[src/rtl/controle_ula.sv]
// ALU control: decodes ula_op/funct into the ALU seletor through a 3-state request/emit handshake.
// Optional: define CONTROLE_ULA_NOR_EN to make funct 100111 a legal NOR (seletor 1100).
module controle_ula (
  input  logic       clock,
  input  logic       reset,
  input  logic [1:0] ula_op,
  input  logic [5:0] funct,
  input  logic       valido_entrada,
  output logic       pronto_entrada,
  output logic [3:0] seletor,
  output logic       valido_saida,
  input  logic       pronto,
  output logic       erro,
  output logic [7:0] contador
);

  typedef enum logic [1:0] {OCIOSO, DECODIFICA, EMITE} estado_t;

  typedef struct packed {
    logic [1:0] op;
    logic [5:0] funct;
  } req_t;

  estado_t estado;
  req_t    req;

  // Returns {erro, seletor}; every illegal request falls back to an add with erro set.
  function automatic logic [4:0] decodifica(input req_t r);
    logic [4:0] d;
    d = {1'b1, 4'b0010};
    case (r.op)
      2'b00: d = {1'b0, 4'b0010};
      2'b01: d = {1'b0, 4'b0110};
      2'b10: begin
        case (r.funct)
          6'b100000: d = {1'b0, 4'b0010};
          6'b100010: d = {1'b0, 4'b0110};
          6'b100100: d = {1'b0, 4'b0000};
          6'b100101: d = {1'b0, 4'b0001};
          6'b101010: d = {1'b0, 4'b0111};
`ifdef CONTROLE_ULA_NOR_EN
          6'b100111: d = {1'b0, 4'b1100};
`else
          6'b100111: d = {1'b1, 4'b0010};
`endif
          default:   d = {1'b1, 4'b0010};
        endcase
      end
      default: d = {1'b1, 4'b0010};
    endcase
    return d;
  endfunction

  assign pronto_entrada = (estado == OCIOSO) && !reset;
  assign valido_saida   = (estado == EMITE);

  always_ff @(posedge clock or posedge reset) begin
    if (reset) begin
      estado   <= OCIOSO;
      req      <= '0;
      seletor  <= 4'b0000;
      erro     <= 1'b0;
      contador <= 8'd0;
    end else begin
      case (estado)
        OCIOSO: begin
          if (valido_entrada) begin
            req    <= '{op: ula_op, funct: funct};
            estado <= DECODIFICA;
          end
        end
        DECODIFICA: begin
          {erro, seletor} <= decodifica(req);
          estado          <= EMITE;
        end
        EMITE: begin
          // Exit cycle goes to OCIOSO, so the next accept is at least 3 cycles later.
          if (pronto) begin
            contador <= contador + 8'd1;
            estado   <= OCIOSO;
          end
        end
        default: estado <= OCIOSO;
      endcase
    end
  end

endmodule
[config.mk]
export PLATFORM = ihp-sg13g2
export DESIGN_NAME = controle_ula
export DESIGN_NICKNAME = d
export VERILOG_FILES = /design/src/rtl/controle_ula.sv
export SDC_FILE = /design/constraint.sdc
export NUM_CORES = 1
export LEC_CHECK = 0
export ABC_AREA = 0
export BUFFER_PORTS_ARGS = -buffer_cell sg13g2_buf_4
export CORE_AREA = 18 18 89 92
export DETAILED_ROUTE_END_ITERATION = 10
export DIE_AREA = 0 0 107 110
export GPL_TIMING_DRIVEN = 0
export HOLD_SLACK_MARGIN = 0.05
export SLEW_MARGIN = 20
export SYNTH_ARGS = -nofsm -noshare
export SYNTH_HDL_FRONTEND = slang
export SYNTH_SLANG_ARGS = --single-unit
[constraint.sdc]
create_clock -name clock -period 1.07 [get_ports clock]
set_input_delay 0.107 -clock clock [delete_from_list [all_inputs] [get_ports clock]]
set_output_delay 0.107 -clock clock [all_outputs]
set_load 0.02 [all_outputs]
Yosys cells after proc, flatten, opt, wreduce, memory -nomap -nowiden
Cells that the tools add are included.
Widths: inputs -> output; s select.
{"block": "totals", "word_cells": 30, "mem_bits_ro": 0, "latch_bits": 0, "reg_bits": 23, "mem_count": 0, "input_bits": 12, "ramBits": 0, "out_inout_bits": 15}
{"block": "op_classes", "reduce_logical": 7, "muxes": 5, "multipliers": 0, "div_mod_pow": 0, "addsub": 1, "eq_ne": 11, "n_shift": 0, "bitwise": 0, "order_cmp": 0}
{"op": "$eq 6x6->1 const B", "n": 5}
{"op": "$pmux 5 s5", "n": 1}
{"op": "$pmux 5 s3", "n": 1}
{"op": "$add 8x1->8 const B", "n": 1}
{"op": "$pmux 2 s3", "n": 1}
{"op": "$reduce_and 2->1", "n": 3}
{"op": "$eq 2x1->1 const B", "n": 2}
{"op": "$eq 2x2->1 const B", "n": 2}
{"op": "$logic_not 2->1", "n": 2}
{"op": "$mux 2", "n": 2}
{"op": "$ne 2x1->1 const B", "n": 1}
{"op": "$ne 2x2->1 const B", "n": 1}
{"op": "$logic_and 1x1->1", "n": 1}
{"op": "$logic_not 1->1", "n": 1}

Longest topological paths before layout
Gate-level depths: netlist (run 1).
{"block": "depth", "depth_word": 3, "ltp_mapped": 4, "depth_no_buf": 4}

Worst setup path after synthesis (run 1)
No wires, ideal clock.
{"block": "synth_timing", "path_type": "register -> register", "from": "register contador[0]", "to": "register contador[7]", "setup_ns": 0.124, "t_required_ns": 0.946, "path_slack_ns": 0.186, "path_buffers": 0, "t_arrival_ns": 0.759, "period_less_slack_ns": 0.884, "path_stages_with_launch": 5, "path_cell_list": "dfrbpq_1 > nand2_1 > nor4_2 > nand3_1 > xnor2_1"}
{"block": "synth_between", "elab_chain_len": 1}
{"element": "start, declared", "line_no": "14", "source": "output logic [7:0] contador"}
{"element": "start signal, assigned", "line_no": "79", "source": "contador <= contador + 8'd1;"}
{"element": "$add 8x1->8", "line_no": "79"}
No other way between the ends.
A chain may end at the register's enable or synchronous reset.

Worst setup path in the final report (run 1)
{"block": "layout_timing", "from": "register estado[0]", "to": "register contador[7]"}
{"block": "layout_between", "elab_chain_len": 2}
{"element": "start, declared", "line_no": "24", "source": "estado_t estado;"}
{"element": "start signal, assigned", "line_no": "59", "source": "estado <= OCIOSO;"}
{"element": "start signal, assigned", "line_no": "69", "source": "estado <= DECODIFICA;"}
{"element": "start signal, assigned", "line_no": "74", "source": "estado <= EMITE;"}
{"element": "$eq 2x2->1", "line_no": "65", "source": "case (estado)"}
{"element": "$reduce_and 2->1 (no line)"}
No other way between the ends.

==> flow_summary.toml, run 1 <==
[floorplan]
die_height_um = 110
fp.dieW_um = 107
ios = 27
tapCellCount = 0
die-area_um2 = 11800
rows = 19
fp.coreArea_um2 = 5070
start_util_pct = 34.4

[detailed_routing]
drt_wl_total_um = 2850
route.detailed.drc = 0
avgViaCountPerCell = 5.41
drt_first_pass_iters = 3
ant_nets = 0
via_count = 649
drtIter0Drc = 29
wl_per_cell_um = 23.8

[timing]
drv_fanout = 0
finClkSkew_ns = 0.00186
slew_headroom_pct = 90.8
period_needed_ns = 0.937
period_share_pct = 87.5
max_freq_mhz = 1070
finalSetupViolCount = 0
rsz0062_at_grt = "no"
hold_violations = 0
maxSlewViolCount = 0
worst_pin_slew_ns = 0.230
finalSetupTns_ns = 0

[layout]
seqCellArea_um2 = 1080
drive_gt1_share_pct = 28.3
finalNetCount = 132
n_antenna_cell = 0
fillCellCount = 301
fin_area_um2 = 2220
area_delta_synth_final_pct = 27.3
multi_input_area_um2 = 606

[placement]
postPlaceCellArea_um2 = 2130
dpl.hpwl_um = 2300
io_buffers = 25
gp_congestion = 0.479

[pwr]
vdd_drop_max_mv = 10.7
p_leak_nw = 193
powerDensity_nw_per_um2 = 1250

[clock_tree]
clkSinkCount = 22
post-cts-setup-buffers = 0
clock-root-buffer = "buf_4"
cts_tree = "built"
cts_resized = 0
cts_hold_buf = 0
cts-htree-levels = 2
cts_made_buffers = 5
clockBufferDepth = 2
clock_latency_ns = 0.19
clk_pin_slew_ns = 0.04

[run_status]
outcome = "complete, no violations"

[worst_setup_path]
critical_path_class = "reg2reg"
worstReg2RegEnd = "contador[7]$_DFFE_PP0P_"
cp.arrival_ns = 1.01
path_cells = "nand2b_2, nor4_2, nand3_1, xnor2_1"
r2r_slack_ns = 0.13
critical_path_peak_fanout = 5
critPathMaxStageDelay_ns = 0.22
slowest_stage = "nor4_2"
critPathRequiredTime_ns = 1.15
cp-start-kind = "flop"
regToRegStartpoint = "estado[0]$_DFFE_PP0P_"
crit_path_end_kind = "flop"
rr_worst_depth = 4

[global_route]
antenna_found_initial = 0
track_usage_pct = 3.87
grt_max_degree = 9
grt_overflow = 0
grt_pass1_vias = 737
grt_pass1_wl_um = 4680

[logic_synthesis]
yosysSeqAreaShare_pct = 61.9
syn_area_um2 = 1740
syn_area_per_cell_um2 = 20.7
yosysUniqueCellTypes = 20
synth_seq_cells = 22
synthCells = 84
synth.net_count = 96
synth_warnings = 1

[worst_hold_path]
holdPathStages = 2
worstHoldStart = "pronto"
min_path_type = "in2reg"
whs_endpoint = "estado[1]$_DFFE_PP0P_"

[flow_run]
maxCapViolations = 0
==> stage by stage <==
stage	total power [mW]	hold slack, ns	setup slack, ns	utilization (%)	instances
after floorplan	2.12	0.189	0.186	-	84
after global placement	2.40	0.275	0.151	41.5	109
after detailed placement	2.43	0.278	0.146	42.1	113
after CTS	2.79	0.0835	0.134	43.8	120
after global routing	2.91	0.0870	0.0520	43.8	120
final	2.76	0.0904	0.133	43.8	120
==> worst max path at each step <==
stage                                 start                 endpoint  slack (ns)
finish                estado[0]$_DFFE_PP0P_  contador[7]$_DFFE_PP0P_        0.13
global route          estado[0]$_DFFE_PP0P_  contador[7]$_DFFE_PP0P_        0.05
CTS                   estado[0]$_DFFE_PP0P_  contador[7]$_DFFE_PP0P_        0.13
detailed placement    estado[0]$_DFFE_PP0P_  contador[7]$_DFFE_PP0P_        0.15
global placement      estado[0]$_DFFE_PP0P_  contador[7]$_DFFE_PP0P_        0.15
floorplan           contador[0]$_DFFE_PP0P_  contador[7]$_DFFE_PP0P_        0.19
==> cell type report <==
cell class                 count  area share, %
buffer                         1          0.327
sequential                    22           48.6
tie                            1          0.327
clock buffer                   5           3.27
timing repair buffer          29           17.7
multi-input combinational     52           27.3
clock inverter                 2          0.491
inverter                       8           1.96
==> worst max-delay path, delay by kind of cell (launching register included) <==
kind | cells | cell delay (ns)
AND/OR/NAND/NOR | 3 | 0.51
flip-flops | 1 | 0.21
XOR/XNOR | 1 | 0.10
==> layer usage <==
layer   track usage (%)  up-vias  routed length [µm]
Metal1                -      372                   -
Metal2             9.13      277                1520
Metal3             6.57        0                1330
Metal4                0        0                   0
Metal5                0        -                   0
==> Yosys cell counts (all sizes together) <==
| library cell | n | share of area, % |
|---|---|---|
| nor2b | 1 | 0.52 |
| xor2 | 3 | 2.5 |
| tielo | 1 | 0.42 |
| nor2 | 2 | 0.83 |
| dfrbpq | 22 | 62 |
| inv | 8 | 2.5 |
| nor4 | 1 | 1.3 |
| o21ai | 3 | 1.6 |
| and3 | 1 | 0.73 |
| mux2 | 9 | 9.4 |
| buf | 1 | 0.42 |
| nor3 | 5 | 2.6 |
| a21oi | 1 | 0.52 |
| nand3 | 4 | 2.1 |
| nand2b | 2 | 1.4 |
| nand2 | 12 | 5.4 |
| a22oi | 3 | 1.9 |
| xnor2 | 5 | 4.2 |
==> where the power goes <==
part / internal [mW] / total [mW] / switching, mW
logic: 0.387 / 0.707 / 0.320
registers: 1.52 / 1.69 / 0.170
clock network: 0.178 / 0.360 / 0.182
total: 2.09 / 2.76 / 0.672
==> cell families after synthesis <==
| family | synth area share [%] |
|---|---|
| mux | 9.38 |
| buf+inv | 2.92 |
| simple gates | 14.8 |
| other cells | 0.417 |
| compound gates | 3.95 |
| xor+xnor | 6.67 |
| flops | 61.9 |
==> state kept, by name (all words and copies together), names as in the netlist <==
| signal | flops |
|---|---|
| req | 8 |
| erro | 1 |
| estado | 2 |
| seletor | 3 |
| contador | 8 |
==> placed cells by master (no fill, tap or decap), drive strengths merged, types with 2 or more instances in the layout <==
| cell type | n |
|---|---|
| buf | 35 |
| dfrbpq | 22 |
| nand2 | 12 |
| inv | 10 |
| mux2 | 9 |
| xnor2 | 5 |
| nor3 | 5 |
| nand3 | 4 |
| xor2 | 3 |
| o21ai | 3 |
| a22oi | 3 |
| nor2 | 2 |
| nand2b | 2 |
No activity file was read; power rests on OpenSTA's default activity.
==> inputs of run 2 (changes only) <==
Settings changed: CTS_BUF_LIST set to sg13g2_buf_16.
==> flow_summary.toml, run 2 (same netlist as run 1, synthesis figures left out) <==
[floorplan]
rows = 19
start_util_pct = 34.4
ios = 27
die-area_um2 = 11800
tapCellCount = 0
fp.coreArea_um2 = 5070
fp.dieW_um = 107
die_height_um = 110

[placement]
gp_congestion = 0.479
dp_slack_ns = 0.146
dp_cells = 113
postPlaceCellArea_um2 = 2130
io_buffers = 25
dpl.hpwl_um = 2300

[flow_run]
maxCapViolations = 0

[timing]
finalSetupTns_ns = 0
maxSlewViolCount = 0
slew_headroom_pct = 90.8
finClkSkew_ns = 0.000592
hold_violations = 0
setup_ws_ns = 0.137
period_needed_ns = 0.933
drv_fanout = 0
period_share_pct = 87.2
finalSetupViolCount = 0
max_freq_mhz = 1070
fin_hold_ws_ns = 0.146
rsz0062_at_grt = "no"
worst_pin_slew_ns = 0.230

[layout]
final_core_util_pct = 46.8
finalNonFillerCells = 120
n_antenna_cell = 0
finalNetCount = 132
fillCellCount = 285
fin_area_um2 = 2370
final_cell_mix = "buf_4, dfrbpq_1, inv_1, nand2_1, mux2_1"
area_delta_synth_final_pct = 36.1
reg_top3 = "contador x8, req x8, seletor x3"
multi_input_area_um2 = 606
drive_gt1_share_pct = 28.3
seqCellArea_um2 = 1080
final_common_cell = "buf_4"

[pwr]
p_leak_nw = 189
p_total_mw = 3.35
powerDensity_nw_per_um2 = 1410
vdd_drop_max_mv = 10.9

[worst_setup_path]
cp.arrival_ns = 0.95
path_delay_family = "simple AND/OR/NAND/NOR gates"
regToRegStartpoint = "estado[0]$_DFFE_PP0P_"
worst-path-buf-inv = 0
critPathRequiredTime_ns = 1.08
critPathMaxStageDelay_ns = 0.22
path_cells = "nand2b_2, nor4_2, nand3_1, xnor2_1"
slowest_stage = "nor4_2"
critical_path_peak_fanout = 5
crit_path_end_kind = "flop"
critical_path_class = "reg2reg"
cp-start-kind = "flop"
critPathLaunch = "estado[0]$_DFFE_PP0P_"

[worst_hold_path]
worstHoldStart = "pronto"
min_path_type = "in2reg"

[clock_tree]
cts_resized = 0
clk_pin_slew_ns = 0.02
cts_hold_buf = 0
post-cts-setup-buffers = 0
clock-root-buffer = "buf_16"
clock_latency_ns = 0.13
clockBufferDepth = 2
cts_made_buffers = 5
clkSinkCount = 22
cts_tree = "built"
cts-htree-levels = 2

[detailed_routing]
wl_per_cell_um = 23.9
ant_nets = 0
avgViaCountPerCell = 5.38
drtIter0Drc = 25
drt_wl_total_um = 2870
route.detailed.drc = 0
via_count = 646
drt_first_pass_iters = 2

[global_route]
grt_pass1_vias = 735
grt_max_degree = 9
grt_pass1_wl_um = 4710
antenna_found_initial = 0
track_usage_pct = 3.96
grt_overflow = 0

[run_status]
outcome = "complete, no violations"
==> run 2: changes by cell type in the layout (fill, tap and decap cells not counted) <==
| cell | previous run | this run |
|---|---|---|
| buf_16 | 0 | 5 |
| buf_4 | 30 | 25 |
==> run 2: power by group <==
group	internal, mW	total [mW]	switching [mW]
clock network	0.685	0.942	0.256
registers	1.53	1.70	0.169
logic	0.387	0.706	0.319
total	2.60	3.35	0.744
==> run 2: area by class of cell <==
class	count	area share, %
Buffer	1	0.306
Clock buffer	5	9.56
Clock inverter	2	0.459
Inverter	8	1.84
Multi-Input combinational cell	52	25.6
Sequential cell	22	45.4
Tie cell	1	0.306
Timing Repair Buffer	29	16.5
==> run 2: final timing paths <==
check                                          endpoint  slack, ns  cells past startpoint
worst max register to register  contador[7]$_DFFE_PP0P_       0.14                      4
worst min register to register  contador[7]$_DFFE_PP0P_       0.28                      1
worst min-delay path              estado[1]$_DFFE_PP0P_       0.15                      2
max in group asynchronous              erro$_DFFE_PP0P_       0.37                      4
worst max-delay path            contador[7]$_DFFE_PP0P_       0.14                      4
min in group asynchronous        seletor[2]$_DFFE_PP0P_       0.41                      3
==> run 2: layer usage <==
layer   track usage (%)  up-vias  routed length (µm)
Metal1                -      372                   -
Metal2             9.33      272                1530
Metal3             6.73        2                1340
Metal4                0        0                   4
Metal5                0        -                   0
==> inputs of run 3 (changes only) <==
Settings changed: BUFFER_PORTS_ARGS -buffer_cell sg13g2_buf_4 to -buffer_cell sg13g2_buf_2.
==> flow_summary.toml, run 3 (same netlist as run 1, synthesis figures left out) <==
[clock_tree]
cts_tree = "built"
clk_pin_slew_ns = 0.02
clockBufferDepth = 2
clock-root-buffer = "buf_16"
post-cts-setup-buffers = 0
clock_latency_ns = 0.13
cts_resized = 0
clkSinkCount = 22
cts-htree-levels = 2
cts_made_buffers = 5
cts_hold_buf = 0

[detailed_routing]
drt_wl_total_um = 2920
drt_first_pass_iters = 4
avgViaCountPerCell = 5.42
drtIter0Drc = 35
route.detailed.drc = 0
ant_nets = 0
wl_per_cell_um = 24.3
via_count = 650

[layout]
final_cell_mix = "buf_2, dfrbpq_1, inv_1, nand2_1, mux2_1"
n_antenna_cell = 0
fillCellCount = 309
area_delta_synth_final_pct = 28.3
drive_gt1_share_pct = 28.3
reg_top3 = "contador x8, req x8, seletor x3"
finalNetCount = 132
finalNonFillerCells = 120
final_common_cell = "buf_2"

[floorplan]
ios = 27
start_util_pct = 34.4
fp.dieW_um = 107
rows = 19
die-area_um2 = 11800
die_height_um = 110
tapCellCount = 0
fp.coreArea_um2 = 5070

[worst_setup_path]
critPathRequiredTime_ns = 1.08
regToRegStartpoint = "estado[0]$_DFFE_PP0P_"
cp-start-kind = "flop"
r2r_slack_ns = 0.12
path_cells = "nand2b_2, nor4_2, nand3_1, xnor2_1"
cp.arrival_ns = 0.96
critPathMaxStageDelay_ns = 0.23
critical_path_peak_fanout = 5
worstReg2RegEnd = "contador[7]$_DFFE_PP0P_"
critical_path_class = "reg2reg"
crit_path_end_kind = "flop"
slowest_stage = "nor4_2"
rr_worst_depth = 4

[global_route]
track_usage_pct = 3.86
grt_max_degree = 9
antenna_found_initial = 0
grt_overflow = 0
grt_pass1_vias = 716
grt_pass1_wl_um = 4680

[timing]
finalSetupViolCount = 0
maxSlewViolCount = 0
max_freq_mhz = 1060
rsz0062_at_grt = "no"
slew_headroom_pct = 90.0
finalSetupTns_ns = 0
hold_violations = 0
worst_pin_slew_ns = 0.252
finClkSkew_ns = 0.00238
drv_fanout = 0
period_needed_ns = 0.945
period_share_pct = 88.3

[placement]
io_buffers = 25
dpl.hpwl_um = 2270
dp_cells = 113
gp_congestion = 0.479

[worst_hold_path]
holdPathStages = 2
worstHoldStart = "pronto"
min_path_type = "in2reg"
whs_endpoint = "estado[1]$_DFFE_PP0P_"

[run_status]
outcome = "complete, no violations"

[flow_run]
maxCapViolations = 0

[pwr]
powerDensity_nw_per_um2 = 1460
vdd_drop_max_mv = 10.4
p_leak_nw = 190
## run 3: cell types whose count changed in the layout (fill, tap and decap cells not counted)
| cell | before | now |
|---|---|---|
| buf_2 | 0 | 25 |
| buf_4 | 25 | 0 |
## run 3: final cells by class
class                   count  area [µm²]  area share (%)
plain buffers               1        7.26           0.325
clock inverters             2        10.9           0.487
flip-flops and latches     22        1080            48.2
tie cells                   1        7.26           0.325
multi-input cells          52         606            27.1
inverters                   8        43.5            1.95
repair buffers             29         256            11.4
clock buffers               5         227            10.1
## run 3: through the flow
| step | power [mW] | setup slack, ns | area (µm²) | hold WS [ns] | utilization, % |
|---|---|---|---|---|---|
| 3_5_place_dp | 2.35 | 0.137 | 2000 | 0.281 | 39.4 |
| 2_1_floorplan | 2.12 | 0.186 | 1740 | 0.189 | - |
| 3_3_place_gp | 2.32 | 0.153 | 1970 | 0.271 | 38.8 |
| 6_report | 3.27 | 0.125 | 2240 | 0.140 | 44.1 |
| 5_1_grt | 3.41 | 0.0520 | 2240 | 0.138 | 44.1 |
| 4_1_cts | 3.29 | 0.131 | 2240 | 0.139 | 44.1 |
## run 3: worst max-delay path: cells and delay by family (launching register included)
kind,cells,cell delay (ns)
and+or+nand+nor,3,0.52
DFF,1,0.19
xor gates and xnor gates,1,0.11
## run 3: worst max path at each step
stage | to | cells after the start | startpoint | slack, ns
after CTS | contador[7]$_DFFE_PP0P_ | 4 | estado[0]$_DFFE_PP0P_ | 0.13
final | contador[7]$_DFFE_PP0P_ | 4 | estado[0]$_DFFE_PP0P_ | 0.12
after floorplan | contador[7]$_DFFE_PP0P_ | 4 | contador[0]$_DFFE_PP0P_ | 0.19
after global routing | contador[7]$_DFFE_PP0P_ | 4 | estado[0]$_DFFE_PP0P_ | 0.05
after global placement | contador[7]$_DFFE_PP0P_ | 4 | estado[0]$_DFFE_PP0P_ | 0.15
after detailed placement | contador[7]$_DFFE_PP0P_ | 4 | estado[0]$_DFFE_PP0P_ | 0.14
## run 3: layer usage
layer | routed length [µm] | vias to the layer above | part of all wire [%] | track usage (%)
Metal2 | 1570 | 280 | 54 | 9.21
Metal3 | 1350 | 0 | 46 | 6.48
Metal1 | - | 370 | - | -
Metal4 | 0 | 0 | 0 | 0
Metal5 | 0 | - | 0 | 0
## run 3: report_power, final
| part | total [mW] | internal [mW] | switching (mW) |
|---|---|---|---|
| Sequential | 1.70 | 1.53 | 0.170 |
| Clock | 0.929 | 0.685 | 0.244 |
| Combinational | 0.637 | 0.317 | 0.320 |
| Total | 3.27 | 2.53 | 0.734 |
